`config.mk`:
```
export PLATFORM = asap7
export DESIGN_NAME = reg_window_ctrl
export DESIGN_NICKNAME = d
export VERILOG_FILES = /design/src/rtl/reg_window_pkg.sv /design/src/rtl/offset_lifo.sv /design/src/rtl/reg_window_ctrl.sv
export SDC_FILE = /design/constraint.sdc
export NUM_CORES = 1
export LEC_CHECK = 0
export BUFFER_PORTS_ARGS = -buffer_cell BUFx4_ASAP7_75t_R
export CORE_ASPECT_RATIO = 0.9
export CORE_MARGIN = 1
export CORE_UTILIZATION = 43
export CORNER = TC
export DETAILED_ROUTE_END_ITERATION = 12
export PLACE_DENSITY = 0.71
export SYNTH_ARGS = -nofsm -noshare
export SYNTH_HDL_FRONTEND = slang
export SYNTH_HIERARCHICAL = 1
export SYNTH_MINIMUM_KEEP_SIZE = 0
export SYNTH_SLANG_ARGS = --single-unit
```
`constraint.sdc`:
```
# times in ps, capacitances in fF
create_clock -name Clock -period 430 [get_ports Clock]
set_clock_uncertainty 5 [all_clocks]
set_input_delay 21.5 -clock Clock [delete_from_list [all_inputs] [get_ports Clock]]
set_output_delay 21.5 -clock Clock [all_outputs]
set_load 2 [all_outputs]
```
`src/rtl/reg_window_pkg.sv`:
```
// Shared types and constants for the register-window frame-pointer sequencer.
package reg_window_pkg;

   localparam int WIN      = 8;
   localparam int NUM_PHYS = 16;

   typedef enum logic [1:0] {
      IDLE,
      MOVE,
      FAULT
   } win_state_t;

   typedef enum logic [1:0] {
      FC_NONE = 2'b00,
      FC_OVF  = 2'b01,
      FC_UDF  = 2'b10,
      FC_ILL  = 2'b11
   } fault_code_t;

endpackage

```
`src/rtl/offset_lifo.sv`:
```
// LIFO of CALL offsets; the top entry is visible combinationally for RTN.
module offset_lifo #(
   parameter int DEPTH = 8,
   parameter int AW    = $clog2(DEPTH),
   parameter int DW    = $clog2(DEPTH + 1)
) (
   input  logic          Clock,
   input  logic          Reset,
   input  logic          push,
   input  logic          pop,
   input  logic [2:0]    din,
   output logic [2:0]    dout,
   output logic          full,
   output logic          empty,
   output logic [DW-1:0] depth
);

   logic [2:0]    mem [DEPTH];
   logic [DW-1:0] sp;

   assign full  = (sp == DW'(DEPTH));
   assign empty = (sp == '0);
   assign depth = sp;
   assign dout  = mem[AW'(sp - 1'b1)];

   always_ff @(posedge Clock) begin
      if (Reset) begin
         sp <= '0;
      end else if (push && !full) begin
         sp <= sp + 1'b1;
      end else if (pop && !empty) begin
         sp <= sp - 1'b1;
      end
   end

   // Storage needs no reset: only entries below sp are ever read.
   always_ff @(posedge Clock) begin
      if (!Reset && push && !full) begin
         mem[AW'(sp)] <= din;
      end
   end

endmodule

```
`src/rtl/reg_window_ctrl.sv`:
```
// Frame-pointer sequencer: operand address map plus CALL/RTN window moves.
module reg_window_ctrl
   import reg_window_pkg::*;
#(
   parameter int STACK_DEPTH = 8
) (
   input  logic       Clock,
   input  logic       Reset,
   input  logic       call_req,
   input  logic       rtn_req,
   input  logic [2:0] call_off,
   output logic       ready,
   input  logic [2:0] Actual_Rd,
   input  logic [2:0] Actual_Rs,
   input  logic [2:0] Actual_Rm,
   input  logic       wen_rd,
   input  logic       wen_rs,
   output logic [3:0] Rd_Addr,
   output logic [3:0] Rs_Addr,
   output logic [3:0] Rm_Addr,
   output logic       Rd_Wen,
   output logic       Rs_Wen,
   output logic [2:0] Actual_Rs_o,
   output logic [3:0] New_FP,
   output logic       FP_move,
   output logic       FP_push_up,
   output logic       fault,
   output logic [1:0] fault_code,
   output logic [3:0] depth
);

   localparam int DW = $clog2(STACK_DEPTH + 1);

   win_state_t  state, state_n;
   fault_code_t code, code_n;
   logic [3:0]  fp, fp_n;
   logic [3:0]  target, target_n;
   logic [2:0]  mv_off, mv_off_n;
   logic        mv_up, mv_up_n;

   logic          push, pop;
   logic [2:0]    lifo_top;
   logic          lifo_full, lifo_empty;
   logic [DW-1:0] lifo_depth;
   logic [4:0]    call_end;

   offset_lifo #(.DEPTH(STACK_DEPTH)) u_lifo (
      .Clock (Clock),
      .Reset (Reset),
      .push  (push),
      .pop   (pop),
      .din   (call_off),
      .dout  (lifo_top),
      .full  (lifo_full),
      .empty (lifo_empty),
      .depth (lifo_depth)
   );

   // Highest physical register the new window would touch.
   assign call_end = {1'b0, fp} + {2'b00, call_off} + 5'(WIN - 1);

   always_ff @(posedge Clock) begin
      if (Reset) begin
         state  <= IDLE;
         code   <= FC_NONE;
         fp     <= '0;
         target <= '0;
         mv_off <= '0;
         mv_up  <= 1'b0;
      end else begin
         state  <= state_n;
         code   <= code_n;
         fp     <= fp_n;
         target <= target_n;
         mv_off <= mv_off_n;
         mv_up  <= mv_up_n;
      end
   end

   always_comb begin
      state_n  = state;
      code_n   = code;
      fp_n     = fp;
      target_n = target;
      mv_off_n = mv_off;
      mv_up_n  = mv_up;
      push     = 1'b0;
      pop      = 1'b0;
      unique case (state)
         IDLE: begin
            if (call_req && rtn_req) begin
               state_n = FAULT;
               code_n  = FC_ILL;
            end else if (call_req) begin
               if (call_off == 3'd0) begin
                  state_n = FAULT;
                  code_n  = FC_ILL;
               end else if (call_end > 5'(NUM_PHYS - 1) || lifo_full) begin
                  state_n = FAULT;
                  code_n  = FC_OVF;
               end else begin
                  push     = 1'b1;
                  target_n = fp + {1'b0, call_off};
                  mv_off_n = call_off;
                  mv_up_n  = 1'b1;
                  state_n  = MOVE;
               end
            end else if (rtn_req) begin
               if (lifo_empty) begin
                  state_n = FAULT;
                  code_n  = FC_UDF;
               end else begin
                  pop      = 1'b1;
                  target_n = fp - {1'b0, lifo_top};
                  mv_off_n = lifo_top;
                  mv_up_n  = 1'b0;
                  state_n  = MOVE;
               end
            end
         end
         MOVE: begin
            fp_n    = target;
            state_n = IDLE;
         end
         FAULT: begin
            state_n = FAULT;
         end
         default: begin
            state_n = FAULT;
            code_n  = FC_ILL;
         end
      endcase
   end

   // During MOVE addresses still use the old FP, so a link write hits the caller frame.
   assign Rd_Addr = fp + {1'b0, Actual_Rd};
   assign Rs_Addr = fp + {1'b0, Actual_Rs};
   assign Rm_Addr = fp + {1'b0, Actual_Rm};

   assign Rd_Wen      = wen_rd && (state != FAULT);
   assign Rs_Wen      = wen_rs && (state != FAULT);
   assign ready       = (state == IDLE);
   assign FP_move     = (state == MOVE);
   assign FP_push_up  = (state == MOVE) && mv_up;
   assign New_FP      = (state == MOVE) ? target : fp;
   assign Actual_Rs_o = (state == MOVE) ? mv_off : Actual_Rs;
   assign fault       = (state == FAULT);
   assign fault_code  = code;
   assign depth       = 4'(lifo_depth);

endmodule

```
==> Word level (Yosys, flattened, before mapping) <==
Memories as Yosys holds them, arrays and structs flattened.
Index checks and enable logic that the tools add are counted.
{ "totals": {"reg_bits": 20, "mem_bits_rw": 24, "input_bits": 18, "out_inout_bits": 31, "word_cells": 95, "mem_count": 1} }
{ "classes": {"add_sub_neg": 9, "magnitude_cmp": 1, "n_eq_ne": 10, "muxes": 45, "n_bitwise": 2, "reduce_logical": 20} }
{ "memory_table": {"columns": ["name", "words", "width", "rd", "rd_ports_with_merged_regs", "wr", "line", "rtl"], "rows": [
  ["u_lifo.mem", 8, 3, 1, 0, 1, "offset_lifo.sv:18", "logic [2:0] mem [DEPTH];"]
]} }
{ "ops": {"columns": ["cell", "n"], "rows": [
  ["4-bit 2-to-1 mux", 8],
  ["2-bit 2-to-1 mux", 12],
  ["3-bit 2-to-1 mux", 6],
  ["1-bit 2-to-1 mux", 17],
  ["4-bit by 3-bit adder with 4-bit output", 4],
  ["1-bit logical AND", 8],
  ["2-bit != test, second input constant", 4],
  ["2-bit case mux with 2 select lines", 2],
  ["6-bit AND reduction", 1],
  ["4-bit by 3-bit adder with 5-bit output", 1],
  ["5-bit by 3-bit adder with 5-bit output, second input constant", 1],
  ["5-bit by 4-bit > comparator with 1-bit output, second input constant", 1],
  ["5-bit by 2-bit != test with 1-bit output, second input constant", 1],
  ["4-bit by 1-bit adder with 4-bit output, second input constant", 1],
  ["4-bit == test, second input constant", 1],
  ["4-bit zero test", 1],
  ["4-bit by 2-bit != test with 1-bit output, second input constant", 1],
  ["4-bit by 3-bit != test with 1-bit output, second input constant", 1],
  ["4-bit AND reduction", 1],
  ["2-bit nonzero test", 2],
  ["4-bit by 1-bit subtractor with 4-bit output, second input constant", 1],
  ["4-bit by 3-bit subtractor with 4-bit output", 1],
  ["1-bit zero test", 3],
  ["3-bit zero test", 1],
  ["other kinds (6)", 7]
]} }

==> Logic depth before layout (Yosys ltp) <==
Gate-level depths: netlist of run 1.
{ "logic_depth": {"word_depth": 13, "mapped_depth": 15, "depth_no_buf": 13} }

==> Cells and area by module <==
Netlist of run 1, hierarchy kept.
{ "by_module_without_submodules": {"columns": ["module", "instances", "cells_per_inst", "area_each_um2", "seq_area_each_um2"], "rows": [
  ["offset_lifo", 1, 174, 22.526, 8.165],
  ["reg_window_ctrl", 1, 152, 18.400, 4.666]
]} }

==> Worst setup path before layout of run 1 <==
Ideal clock, no wire load.
{ "synth_path": {"path_type": "reg-to-reg", "start": "register u_lifo.sp[1], in the netlist u_lifo/depth[1]", "end": "register target[3]", "setup_time_ps": 20.1, "arrival_ps": 406.5, "path_slack_ps": -1.7, "stages_incl_launch_ff": 16, "path_buffers": 2, "path_cell_list": "DFFHQNx1 -> BUFx6f -> INVx2 -> BUFx6f -> AO21x1 -> OA22x2 -> NAND2x1 -> OA211x2 -> XNOR2x2 -> OA21x2 -> FAx1 -> INVx1 -> FAx1 -> XOR2x2 -> XNOR2x2 -> OA211x2"} }
{ "synth_via": {"elab_chain_len": 6, "word_cells_on_any_way": 12, "cone_classes": "add/sub: 2; eq/ne: 3; mux: 3; reduce/logical: 3; memory: 1"} }
{ "synth_rtl": {"columns": ["item", "line", "rtl"], "rows": [
  ["from (decl)", "offset_lifo.sv:19", "logic [DW-1:0] sp;"],
  ["from (signal assigned)", "offset_lifo.sv:30", "sp <= sp + 1'b1;"],
  ["from (signal assigned)", "offset_lifo.sv:32", "sp <= sp - 1'b1;"],
  ["4-bit by 1-bit subtractor with 4-bit output", "offset_lifo.sv:24", "assign dout = mem[AW'(sp - 1'b1)];"],
  ["memory 8 x 3 bit", null, null],
  ["net lifo_top[1]", "reg_window_ctrl.sv:42", "logic [2:0] lifo_top;"],
  ["4-bit by 3-bit subtractor with 4-bit output", "reg_window_ctrl.sv:114", "target_n = fp - {1'b0, lifo_top};"],
  ["4-bit 2-to-1 mux", "reg_window_ctrl.sv:109", "if (lifo_empty) begin"],
  ["4-bit 2-to-1 mux", "reg_window_ctrl.sv:108", "end else if (rtn_req) begin"],
  ["4-bit 2-to-1 mux", "reg_window_ctrl.sv:94", "end else if (call_req) begin"],
  ["to (signal assigned)", "reg_window_ctrl.sv:74", "target <= target_n;"],
  ["to (decl)", "reg_window_ctrl.sv:37", "logic [3:0] target, target_n;"]
]} }
The timed path passes the listed nets, and every way through them passes these cells. The select of a mux whose other input is x is not followed.
A chain may end at the register's enable or synchronous reset.

==> Worst setup path after layout of run 1 <==
Same ends and word-level chain as after synthesis.

==> flow_metrics.py, run 1 <==
metrics = {
    "status": {
        "status": "complete, but fails checks",
        "violations": "negative setup slack",
    },
    "timing": {
        "fin_crit_ps": 436.6,
        "relSlewSlack": 0.6584,
        "rsz0062_at_grt": "true",
        "period_share": 1.015,
        "setup_viol": 1,
        "setup-tns-final_ps": -6.642,
        "finalHoldViolations": 0,
        "layout_setup_ws_ps": -6.642,
        "max_freq_mhz": 2290,
        "hold_ws_ps": 2.040,
        "drv_slew": 0,
        "worst_pin_slew_ps": 109.3,
    },
    "power": {
        "switching_share": 0.2952,
        "combinationalPowerShare": 0.369,
        "p_clk_frac": 0.221,
        "power_mw": 0.3706,
        "power.leakage_nw": 49.41,
        "p_switching_mw": 0.1094,
        "ir_drop_uv": 2792,
        "power.density_nw_per_um2": 7540,
        "p_int_mw": 0.2611,
        "power_frac_seq": 0.410,
    },
    "route": {
        "drt-total-wl_um": 789,
        "m2_length_um": 340,
        "dr_wl_m3_um": 371,
        "vias": 3047,
        "antenna_left": 0,
        "drtPass1Iterations": 4,
        "wl_per_cell_um": 1.730,
        "drc": 0,
        "wl_m4_um": 54,
        "first_iter_violations": 46,
        "vias_per_cell": 6.682,
    },
    "placement": {
        "place_congestion": 0.5581,
        "place_hpwl_um": 609.3,
        "io_buffers": 48,
        "pre_cts_slack_ps": -14.25,
    },
    "yosys": {
        "yosys_warnings": 33,
        "syn_avg_cell_area_um2": 0.1255,
        "synthesis.nets": 352,
        "yosys_register_bits": 44,
        "ys_types": 40,
        "syn_area_um2": 40.93,
        "syn_inst": 326,
        "ys_seq_area_frac": 0.3135,
    },
    "cts": {
        "clock_sinks": 44,
        "cts_tree": "done",
        "htree_levels": 2,
        "cts.reportedPaths.clkPinSlew_ps": 43,
        "insertion_delay_ps": 56,
        "cts-root-buf": "BUFx2",
        "numCtsBuffers": 5,
        "cts_buffer_depth": 2,
    },
    "global_routing": {
        "grt-ovfl-total": 0,
        "grt_max_degree": 19,
        "grt_usage": 0.07058,
        "grt_pass1_vias": 2851,
        "grt_pass1_wl_um": 1285,
    },
    "floorplanning": {
        "initial_core_util": 0.4501,
        "die_x_um": 12.28,
        "ios": 49,
        "fp.coreArea_um2": 90.94,
        "die_h_um": 11.26,
        "die-area_um2": 138.2,
        "rows": 33,
    },
    "cells_and_area": {
        "drive_gt1_frac": 0.4872,
        "nets": 415,
        "seqCellArea_um2": 12.83,
        "layout_common_cells": "BUFx4, NAND2x1, DFFHQNx1",
        "final_common_cell": "BUFx4",
        "utilization": 0.5405,
        "area_delta_synth_final_pct": 20.09,
        "multi_input_area_um2": 24.12,
        "antenna_cells": 0,
        "n_fill_cell": 474,
    },
    "setup_path": {
        "path_class": "flop to flop",
        "worstReg2RegStart": "u_lifo/depth[1]",
        "setup.worst_path.start_class": "flop",
        "critPathMaxFanout": 17,
        "startpoint": "u_lifo/depth[1]",
        "crit_arrival_ps": 477,
        "worstPathRequired_ps": 470,
        "worstSetupEndpointType": "flop",
    },
    "hold_path": {
        "hp-start": "Reset",
        "worstHoldPathType": "input pin to flop",
    },
    "run": {
        "maxCapViolCount": 0,
    },
}
==> sequential cells by signal (all words and copies together), names as in the netlist <==
name	cells
mv_up	1
target	4
state	2
fp	4
mv_off	3
fault_code	2
u_lifo/depth	4
u_lifo/mem	24
==> metal layers <==
layer / global-route usage / share of wire
M7: 0 / 0
M6: 0 / 0
M5: 0.01589 / 0.028
M4: 0.01856 / 0.068
M3: 0.1340 / 0.47
M2: 0.1748 / 0.43
==> cell usage after synthesis (all sizes together) <==
library cell | instances | area [um2]
NAND2 | 49 | 4.403
DFFHQN | 44 | 12.83
OA21 | 42 | 4.287
INV | 41 | 1.939
BUF | 18 | 2.100
AO21 | 17 | 1.487
OA211 | 17 | 1.983
AND2 | 15 | 1.371
OR3 | 11 | 0.9914
XNOR2 | 11 | 1.764
AND3 | 8 | 0.7144
FA | 8 | 1.633
NOR2 | 7 | 0.6707
OR2 | 7 | 0.6124
OAI21 | 6 | 0.6998
OR4 | 5 | 0.5249
AO221 | 4 | 0.5832
AO32 | 3 | 0.3499
AND4 | 2 | 0.2041
AOI21 | 2 | 0.2333
AOI221 | 2 | 0.4082
OA22 | 2 | 0.2916
AO22 | 1 | 0.1312
AOI211 | 1 | 0.1750
OA221 | 1 | 0.2333
OAI22 | 1 | 0.1458
XOR2 | 1 | 0.1604
==> power by group through the flow <==
stage	Sequential, mW	Combinational, mW	Clock, mW
floorplan	0.156	0.104	0
global placement	0.158	0.133	0
detailed placement	0.158	0.134	0
CTS	0.152	0.136	0.0822
global route	0.153	0.143	0.0858
finish	0.152	0.137	0.0819
==> path summary, 6_finish.rpt <==
check / end / slack (ps) / cells past startpoint
worst max register to register: target[3] / -7 / 14
worst min-delay path: state[1] / 2 / 3
worst min register to register: mv_up / 57 / 1
worst max-delay path: target[3] / -7 / 14
==> timing repair <==
| action | 4_1_cts | 5_1_grt |
|---|---|---|
| setup endpoints to repair | 1 | 1 |
| endpoints found under the hold margin | 30 | 0 |
| gates resized for setup | 1 | 0 |
| hold buffers | 4 | 0 |
| setup buffers | 1 | 2 |
==> kinds of logic (layout without fill, tap and decap cells) <==
logic type               Yosys count  in the layout  synth area share
flip-flops                        44             44            0.3135
adder cells (fa/ha/maj)            8              8           0.03990
buffers and inverters             59            123           0.09868
XOR/XNOR                          12             12           0.04703
AND/OR/NAND/NOR                  104            104            0.2319
AO/OA/AOI/OAI                     99             99            0.2690
==> through the flow <==
stage	cell area, um2	std cells
after floorplan	40.93	326
after global placement	47.55	441
after detailed placement	47.55	441
after CTS	48.97	454
after global routing	49.15	456
final	49.15	456
==> worst max-delay path, stage by stage, from the launching register on <==
cell	delay (ps)
DFFHQNx1	65
BUFx6f	31
AND2x4	22
AO21x1	21
OA22x2	25
NAND2x1	12
OA211x2	31
XNOR2x2	36
OA21x2	25
FAx1	20
INVx1	19
FAx1	26
XOR2x2	33
XNOR2x2	29
OA211x2	25
==> area by class of cell <==
| class | instances | share of cell area |
|---|---|---|
| inverter | 41 | 0.03945 |
| timing repair buffer | 74 | 0.1495 |
| tap | 66 | 0.03916 |
| sequential | 44 | 0.2611 |
| clock buffer | 8 | 0.02017 |
| multi-input combinational | 223 | 0.4907 |
(Power assumes the default switching activity.)
==> run 2, diff against run 1 <==
--- a/config.mk
+++ b/config.mk
@@ -11,6 +11,7 @@
 export CORE_UTILIZATION = 43
 export CORNER = TC
 export DETAILED_ROUTE_END_ITERATION = 12
+export GPL_TIMING_DRIVEN = 0
 export PLACE_DENSITY = 0.71
 export SYNTH_ARGS = -nofsm -noshare
 export SYNTH_HDL_FRONTEND = slang
==> flow_metrics.py, run 2 (synthesis gave the netlist of run 1 again) <==
metrics = {
    "timing": {
        "worst_pin_slew_ps": 72.28,
        "period_share": 1.040,
        "max_freq_mhz": 2236,
        "fin_crit_ps": 447.3,
        "setup_viol": 1,
        "hold_ws_ps": 9.431,
        "finalHoldViolations": 0,
        "layout_setup_ws_ps": -17.28,
        "rsz0062_at_grt": "true",
        "relSlewSlack": 0.7741,
        "drv_slew": 0,
    },
    "floorplanning": {
        "initial_core_util": 0.4501,
        "die-area_um2": 138.2,
        "die_h_um": 11.26,
        "fp.coreArea_um2": 90.94,
        "die_x_um": 12.28,
        "ios": 49,
        "rows": 33,
    },
    "cells_and_area": {
        "seqCellArea_um2": 12.85,
        "final_common_cell": "BUFx4",
        "drive_gt1_frac": 0.5076,
        "fin_cells": 462,
        "regMostFlops": "u_lifo/mem",
        "antenna_cells": 0,
        "largest_reg_flops": 24,
        "nets": 421,
        "layout_common_cells": "BUFx4, NAND2x1, DFFHQNx1",
        "utilization": 0.5493,
        "area_delta_synth_final_pct": 22.05,
        "multi_input_area_um2": 24.30,
        "n_fill_cell": 494,
    },
    "route": {
        "wl_m4_um": 68,
        "drc": 0,
        "drtPass1Iterations": 3,
        "vias": 3064,
        "dr_wl_m3_um": 372,
        "m2_length_um": 339,
        "vias_per_cell": 6.632,
        "wl_per_cell_um": 1.742,
        "antenna_left": 0,
        "top_layer_used": "M5",
        "first_iter_violations": 52,
        "drt-total-wl_um": 805,
    },
    "setup_path": {
        "setup.worst_path.start_class": "flop",
        "worstPathRequired_ps": 480,
        "critPathMaxFanout": 9,
        "worstSetupEndpointType": "flop",
        "path_class": "flop to flop",
        "crit_arrival_ps": 498,
    },
    "placement": {
        "pre_cts_slack_ps": -15.46,
        "dp_cells": 439,
        "io_buffers": 47,
        "place_congestion": 0.5632,
        "place_hpwl_um": 604.7,
    },
    "cts": {
        "htree_levels": 2,
        "cts_tree": "done",
        "cts-root-buf": "BUFx2",
        "cts_buffer_depth": 2,
        "numCtsBuffers": 5,
        "insertion_delay_ps": 57,
        "clock_sinks": 44,
        "cts.reportedPaths.clkPinSlew_ps": 45,
    },
    "global_routing": {
        "grt-ovfl-total": 0,
        "grt_pass1_wl_um": 1309,
        "grt_usage": 0.07238,
        "grt_max_degree": 15,
        "grt_pass1_vias": 2771,
    },
    "power": {
        "combinationalPowerShare": 0.398,
        "switching_share": 0.3195,
        "p_int_mw": 0.2408,
        "power.leakage_nw": 51.11,
        "p_switching_mw": 0.1131,
        "power_mw": 0.3539,
        "p_clk_frac": 0.173,
        "power_frac_seq": 0.428,
        "ir_drop_uv": 2457,
        "power.density_nw_per_um2": 7085,
    },
    "status": {
        "violations": "negative setup slack",
        "status": "complete, but fails checks",
    },
    "run": {
        "maxCapViolCount": 0,
    },
    "hold_path": {
        "worstHoldPathType": "input pin to flop",
    },
}
## run 2: cell count changes in the layout (fill, tap and decap cells not counted), moves of 2 or more
cell / previous run / this run
BUFx2: 10 / 16
BUFx3: 18 / 13
NAND2x1: 47 / 44
NAND2x2: 2 / 5
BUFx12f: 0 / 2
BUFx6f: 4 / 6
## run 2: power groups by stage
stage	registers [mW]	clock network, mW	logic (mW)
2_1_floorplan	0.156	0	0.104
3_3_place_gp	0.157	0	0.132
3_5_place_dp	0.157	0	0.133
4_1_cts	0.152	0.0619	0.140
5_1_grt	0.152	0.0660	0.147
6_report	0.152	0.0613	0.141
## run 2: final timing paths
check,from,cells after the start,endpoint,slack (ps)
worst max-delay path,u_lifo/depth[1],13,target[3],-17
worst min-delay path,call_off[1],3,u_lifo/mem[5][1],9
worst max register to register,u_lifo/depth[1],13,target[3],-17
worst min register to register,mv_up,1,mv_up,57
## run 2: cell type report
| class | instances | share of cell area |
|---|---|---|
| plain buffers | 18 | 0.04466 |
| flip-flops and latches | 44 | 0.2572 |
| repair buffers | 62 | 0.1205 |
| clock inverters | 2 | 0.003503 |
| multi-input cells | 223 | 0.4866 |
| inverters | 41 | 0.03940 |
| well taps | 66 | 0.03853 |
| clock buffers | 6 | 0.009632 |
## run 2: critical path: stages, from the launching register on
cell and delay (ps):
DFFHQNx1 61, BUFx6f 26, BUFx12f 22, OA211x2 31, AO221x1 31, OA211x2 39
BUFx3 21, OR2x2 25, XNOR2x2 29, OA21x2 24, FAx1 22, XOR2x2 42
XNOR2x2 34, OA211x2 31
## run 2: what timing repair did
action | in CTS | in global routing
endpoints found under the hold margin | 31 | 0
setup buffers | 7 | 2
pin swaps | 5 | 3
setup endpoints to repair | 1 | 8
cloned | 0 | 0
resized for setup | 8 | 2
hold buffers | 6 | 0
## run 2: stage by stage
stage | cell area, um2 | setup TNS, ps
final | 49.95 | -17.28
after detailed placement | 47.65 | -15.46
after CTS | 49.70 | -19.97
after floorplan | 40.93 | 0
after global placement | 47.65 | -15.64
after global routing | 49.95 | -27.91
## run 2: metal layers
| layer | up-vias | track usage |
|---|---|---|
| M1 | 1214 | - |
| M2 | 1644 | 0.1839 |
| M3 | 170 | 0.1340 |
| M4 | 36 | 0.01711 |
| M5 | 0 | 0.01773 |
| M6 | 0 | 0 |
| M7 | - | 0 |
==> run 3, diff against run 2 <==
--- a/config.mk
+++ b/config.mk
@@ -13,6 +13,7 @@
 export DETAILED_ROUTE_END_ITERATION = 12
 export GPL_TIMING_DRIVEN = 0
 export PLACE_DENSITY = 0.71
+export SETUP_SLACK_MARGIN = 30.0
 export SYNTH_ARGS = -nofsm -noshare
 export SYNTH_HDL_FRONTEND = slang
 export SYNTH_HIERARCHICAL = 1
==> flow_metrics.py, run 3 (synthesis gave the netlist of run 1 again) <==
metrics = {
    "cts": {
        "insertion_delay_ps": 58,
        "cts_buffer_depth": 2,
        "clock_sinks": 44,
        "cts.reportedPaths.clkPinSlew_ps": 45,
        "cts_tree": "done",
        "htree_levels": 2,
        "numCtsBuffers": 5,
        "cts-root-buf": "BUFx2",
    },
    "route": {
        "vias": 3038,
        "dr_wl_m3_um": 368,
        "drc": 0,
        "first_iter_violations": 56,
        "wl_per_cell_um": 1.739,
        "drt-total-wl_um": 798,
        "drtPass1Iterations": 3,
        "wl_m4_um": 74,
        "antenna_left": 0,
        "vias_per_cell": 6.619,
        "m2_length_um": 327,
    },
    "setup_path": {
        "worstReg2RegStart": "u_lifo/depth[1]",
        "startpoint": "u_lifo/depth[1]",
        "reg2reg_slack_ps": -11,
        "r2r_cells": 14,
        "max_stage_delay_ps": 61,
        "r2r_end": "target[3]",
        "worstPathRequired_ps": 470,
        "worstSetupEndpointType": "flop",
        "path_class": "flop to flop",
        "path_cells": "BUFx6f -> BUFx12f -> NAND2x1 -> OA211x2 -> OR4x1 -> AND2x2 -> XNOR2x2 -> OA21x2 -> FAx1 -> INVx1 -> FAx1 -> XOR2x2 -> XNOR2x2 -> OA211x2",
        "cp_num_buf_inv": 3,
        "cp_top_family": "XOR/XNOR gates",
        "critPathMaxFanout": 10,
        "crit_arrival_ps": 481,
        "setup.worst_path.start_class": "flop",
        "critPathSlowestCell": "DFFHQNx1",
    },
    "timing": {
        "worst_pin_slew_ps": 73.07,
        "layout_setup_ws_ps": -11.18,
        "period_share": 1.026,
        "drv_slew": 0,
        "finalHoldViolations": 0,
        "rsz0062_at_grt": "true",
        "relSlewSlack": 0.7717,
        "setup_viol": 1,
        "fin_crit_ps": 441.2,
        "setup-tns-final_ps": -11.18,
        "max_freq_mhz": 2267,
    },
    "status": {
        "violations": "negative setup slack",
        "status": "complete, but fails checks",
    },
    "floorplanning": {
        "ios": 49,
        "die_x_um": 12.28,
        "initial_core_util": 0.4501,
        "die_h_um": 11.26,
        "die-area_um2": 138.2,
        "fp.coreArea_um2": 90.94,
        "rows": 33,
    },
    "cells_and_area": {
        "area_delta_synth_final_pct": 22.34,
        "nets": 418,
        "utilization": 0.5506,
        "n_fill_cell": 455,
        "fin_cells": 459,
        "regMostFlops": "u_lifo/mem",
        "largest_reg_flops": 24,
        "layout_common_cells": "BUFx4, NAND2x1, DFFHQNx1",
        "drive_gt1_frac": 0.4987,
        "final_common_cell": "BUFx4",
        "antenna_cells": 0,
    },
    "placement": {
        "place_congestion": 0.5702,
        "pre_cts_slack_ps": -9.892,
        "io_buffers": 47,
        "place_hpwl_um": 603.9,
        "dp_cells": 439,
    },
    "global_routing": {
        "grt-ovfl-total": 0,
        "grt_pass1_wl_um": 1280,
        "grt_max_degree": 15,
        "grt_usage": 0.07145,
        "grt_pass1_vias": 2775,
    },
    "power": {
        "power_mw": 0.3779,
        "power.density_nw_per_um2": 7548,
        "switching_share": 0.2970,
        "ir_drop_uv": 2926,
        "p_switching_mw": 0.1122,
        "power_frac_seq": 0.400,
        "combinationalPowerShare": 0.366,
        "p_int_mw": 0.2656,
        "p_clk_frac": 0.235,
        "power.leakage_nw": 51.57,
    },
    "hold_path": {
        "hold_depth": 3,
        "worstHoldPathType": "input pin to flop",
        "hp-start": "call_off[1]",
        "min_to": "u_lifo/mem[5][1]",
    },
    "run": {
        "maxCapViolCount": 0,
    },
}
==> run 3: worst max path at each step <==
stage / end / slack [ps] / cells past startpoint
after floorplan: target[3] / 9 / 15
after global placement: target[3] / -10 / 14
after detailed placement: target[3] / -10 / 15
after CTS: target[3] / -12 / 14
after global routing: target[3] / -22 / 14
final: target[3] / -11 / 14
==> run 3: what timing repair did <==
action | CTS | global route
hold buffers | 6 | 0
pin swaps | 3 | 0
gates resized for setup | 4 | 0
gates cloned | 0 | 0
setup endpoints to repair | 11 | 11
endpoints found under the hold margin | 31 | 0
setup buffers | 2 | 4
==> run 3: area by class of cell <==
class                   instances  area [um2]  share of cell area
clock buffers                   7       1.006             0.02009
inverters                      41       1.983             0.03960
plain buffers                  18       2.347             0.04688
multi-input cells             223       24.13              0.4819
flip-flops and latches         44       12.85              0.2566
repair buffers                 59       5.759              0.1150
well taps                      66       1.925             0.03844
clock inverters                 1     0.07290            0.001456
==> run 3: metal layers <==
metal,GRT usage,vias to the layer above,share of wire
M7,0,-,0
M6,0,0,0
M5,0.02231,0,0.034
M4,0.02001,42,0.093
M3,0.1327,179,0.46
M2,0.1744,1609,0.41
M1,-,1208,-
==> run 3: per-stage QoR <==
step                area (um2)  hold WS, ps
global placement         47.92        41.70
floorplan                41.20        27.34
global route             50.07        5.992
detailed placement       47.92        41.92
CTS                      49.72        8.310
finish                   50.07        8.463
==> run 3: power by group through the flow <==
stage	Combinational (mW)	Clock, mW	Sequential, mW
2_1_floorplan	0.105	0	0.156
5_1_grt	0.144	0.0928	0.152
6_report	0.138	0.0886	0.151
3_5_place_dp	0.135	0	0.157
4_1_cts	0.137	0.0891	0.152
3_3_place_gp	0.134	0	0.157
==> run 3: worst register-to-register path: cells and delay by family (launching register included) <==
| family | cells | stage delay, ps |
|---|---|---|
| XOR/XNOR | 3 | 88 |
| AO/OA/AOI/OAI | 3 | 86 |
| AND/OR/NAND/NOR | 3 | 71 |
| buffers and inverters | 3 | 70 |
| flip-flops | 1 | 61 |
| adder cells (fa/ha/maj) | 2 | 47 |
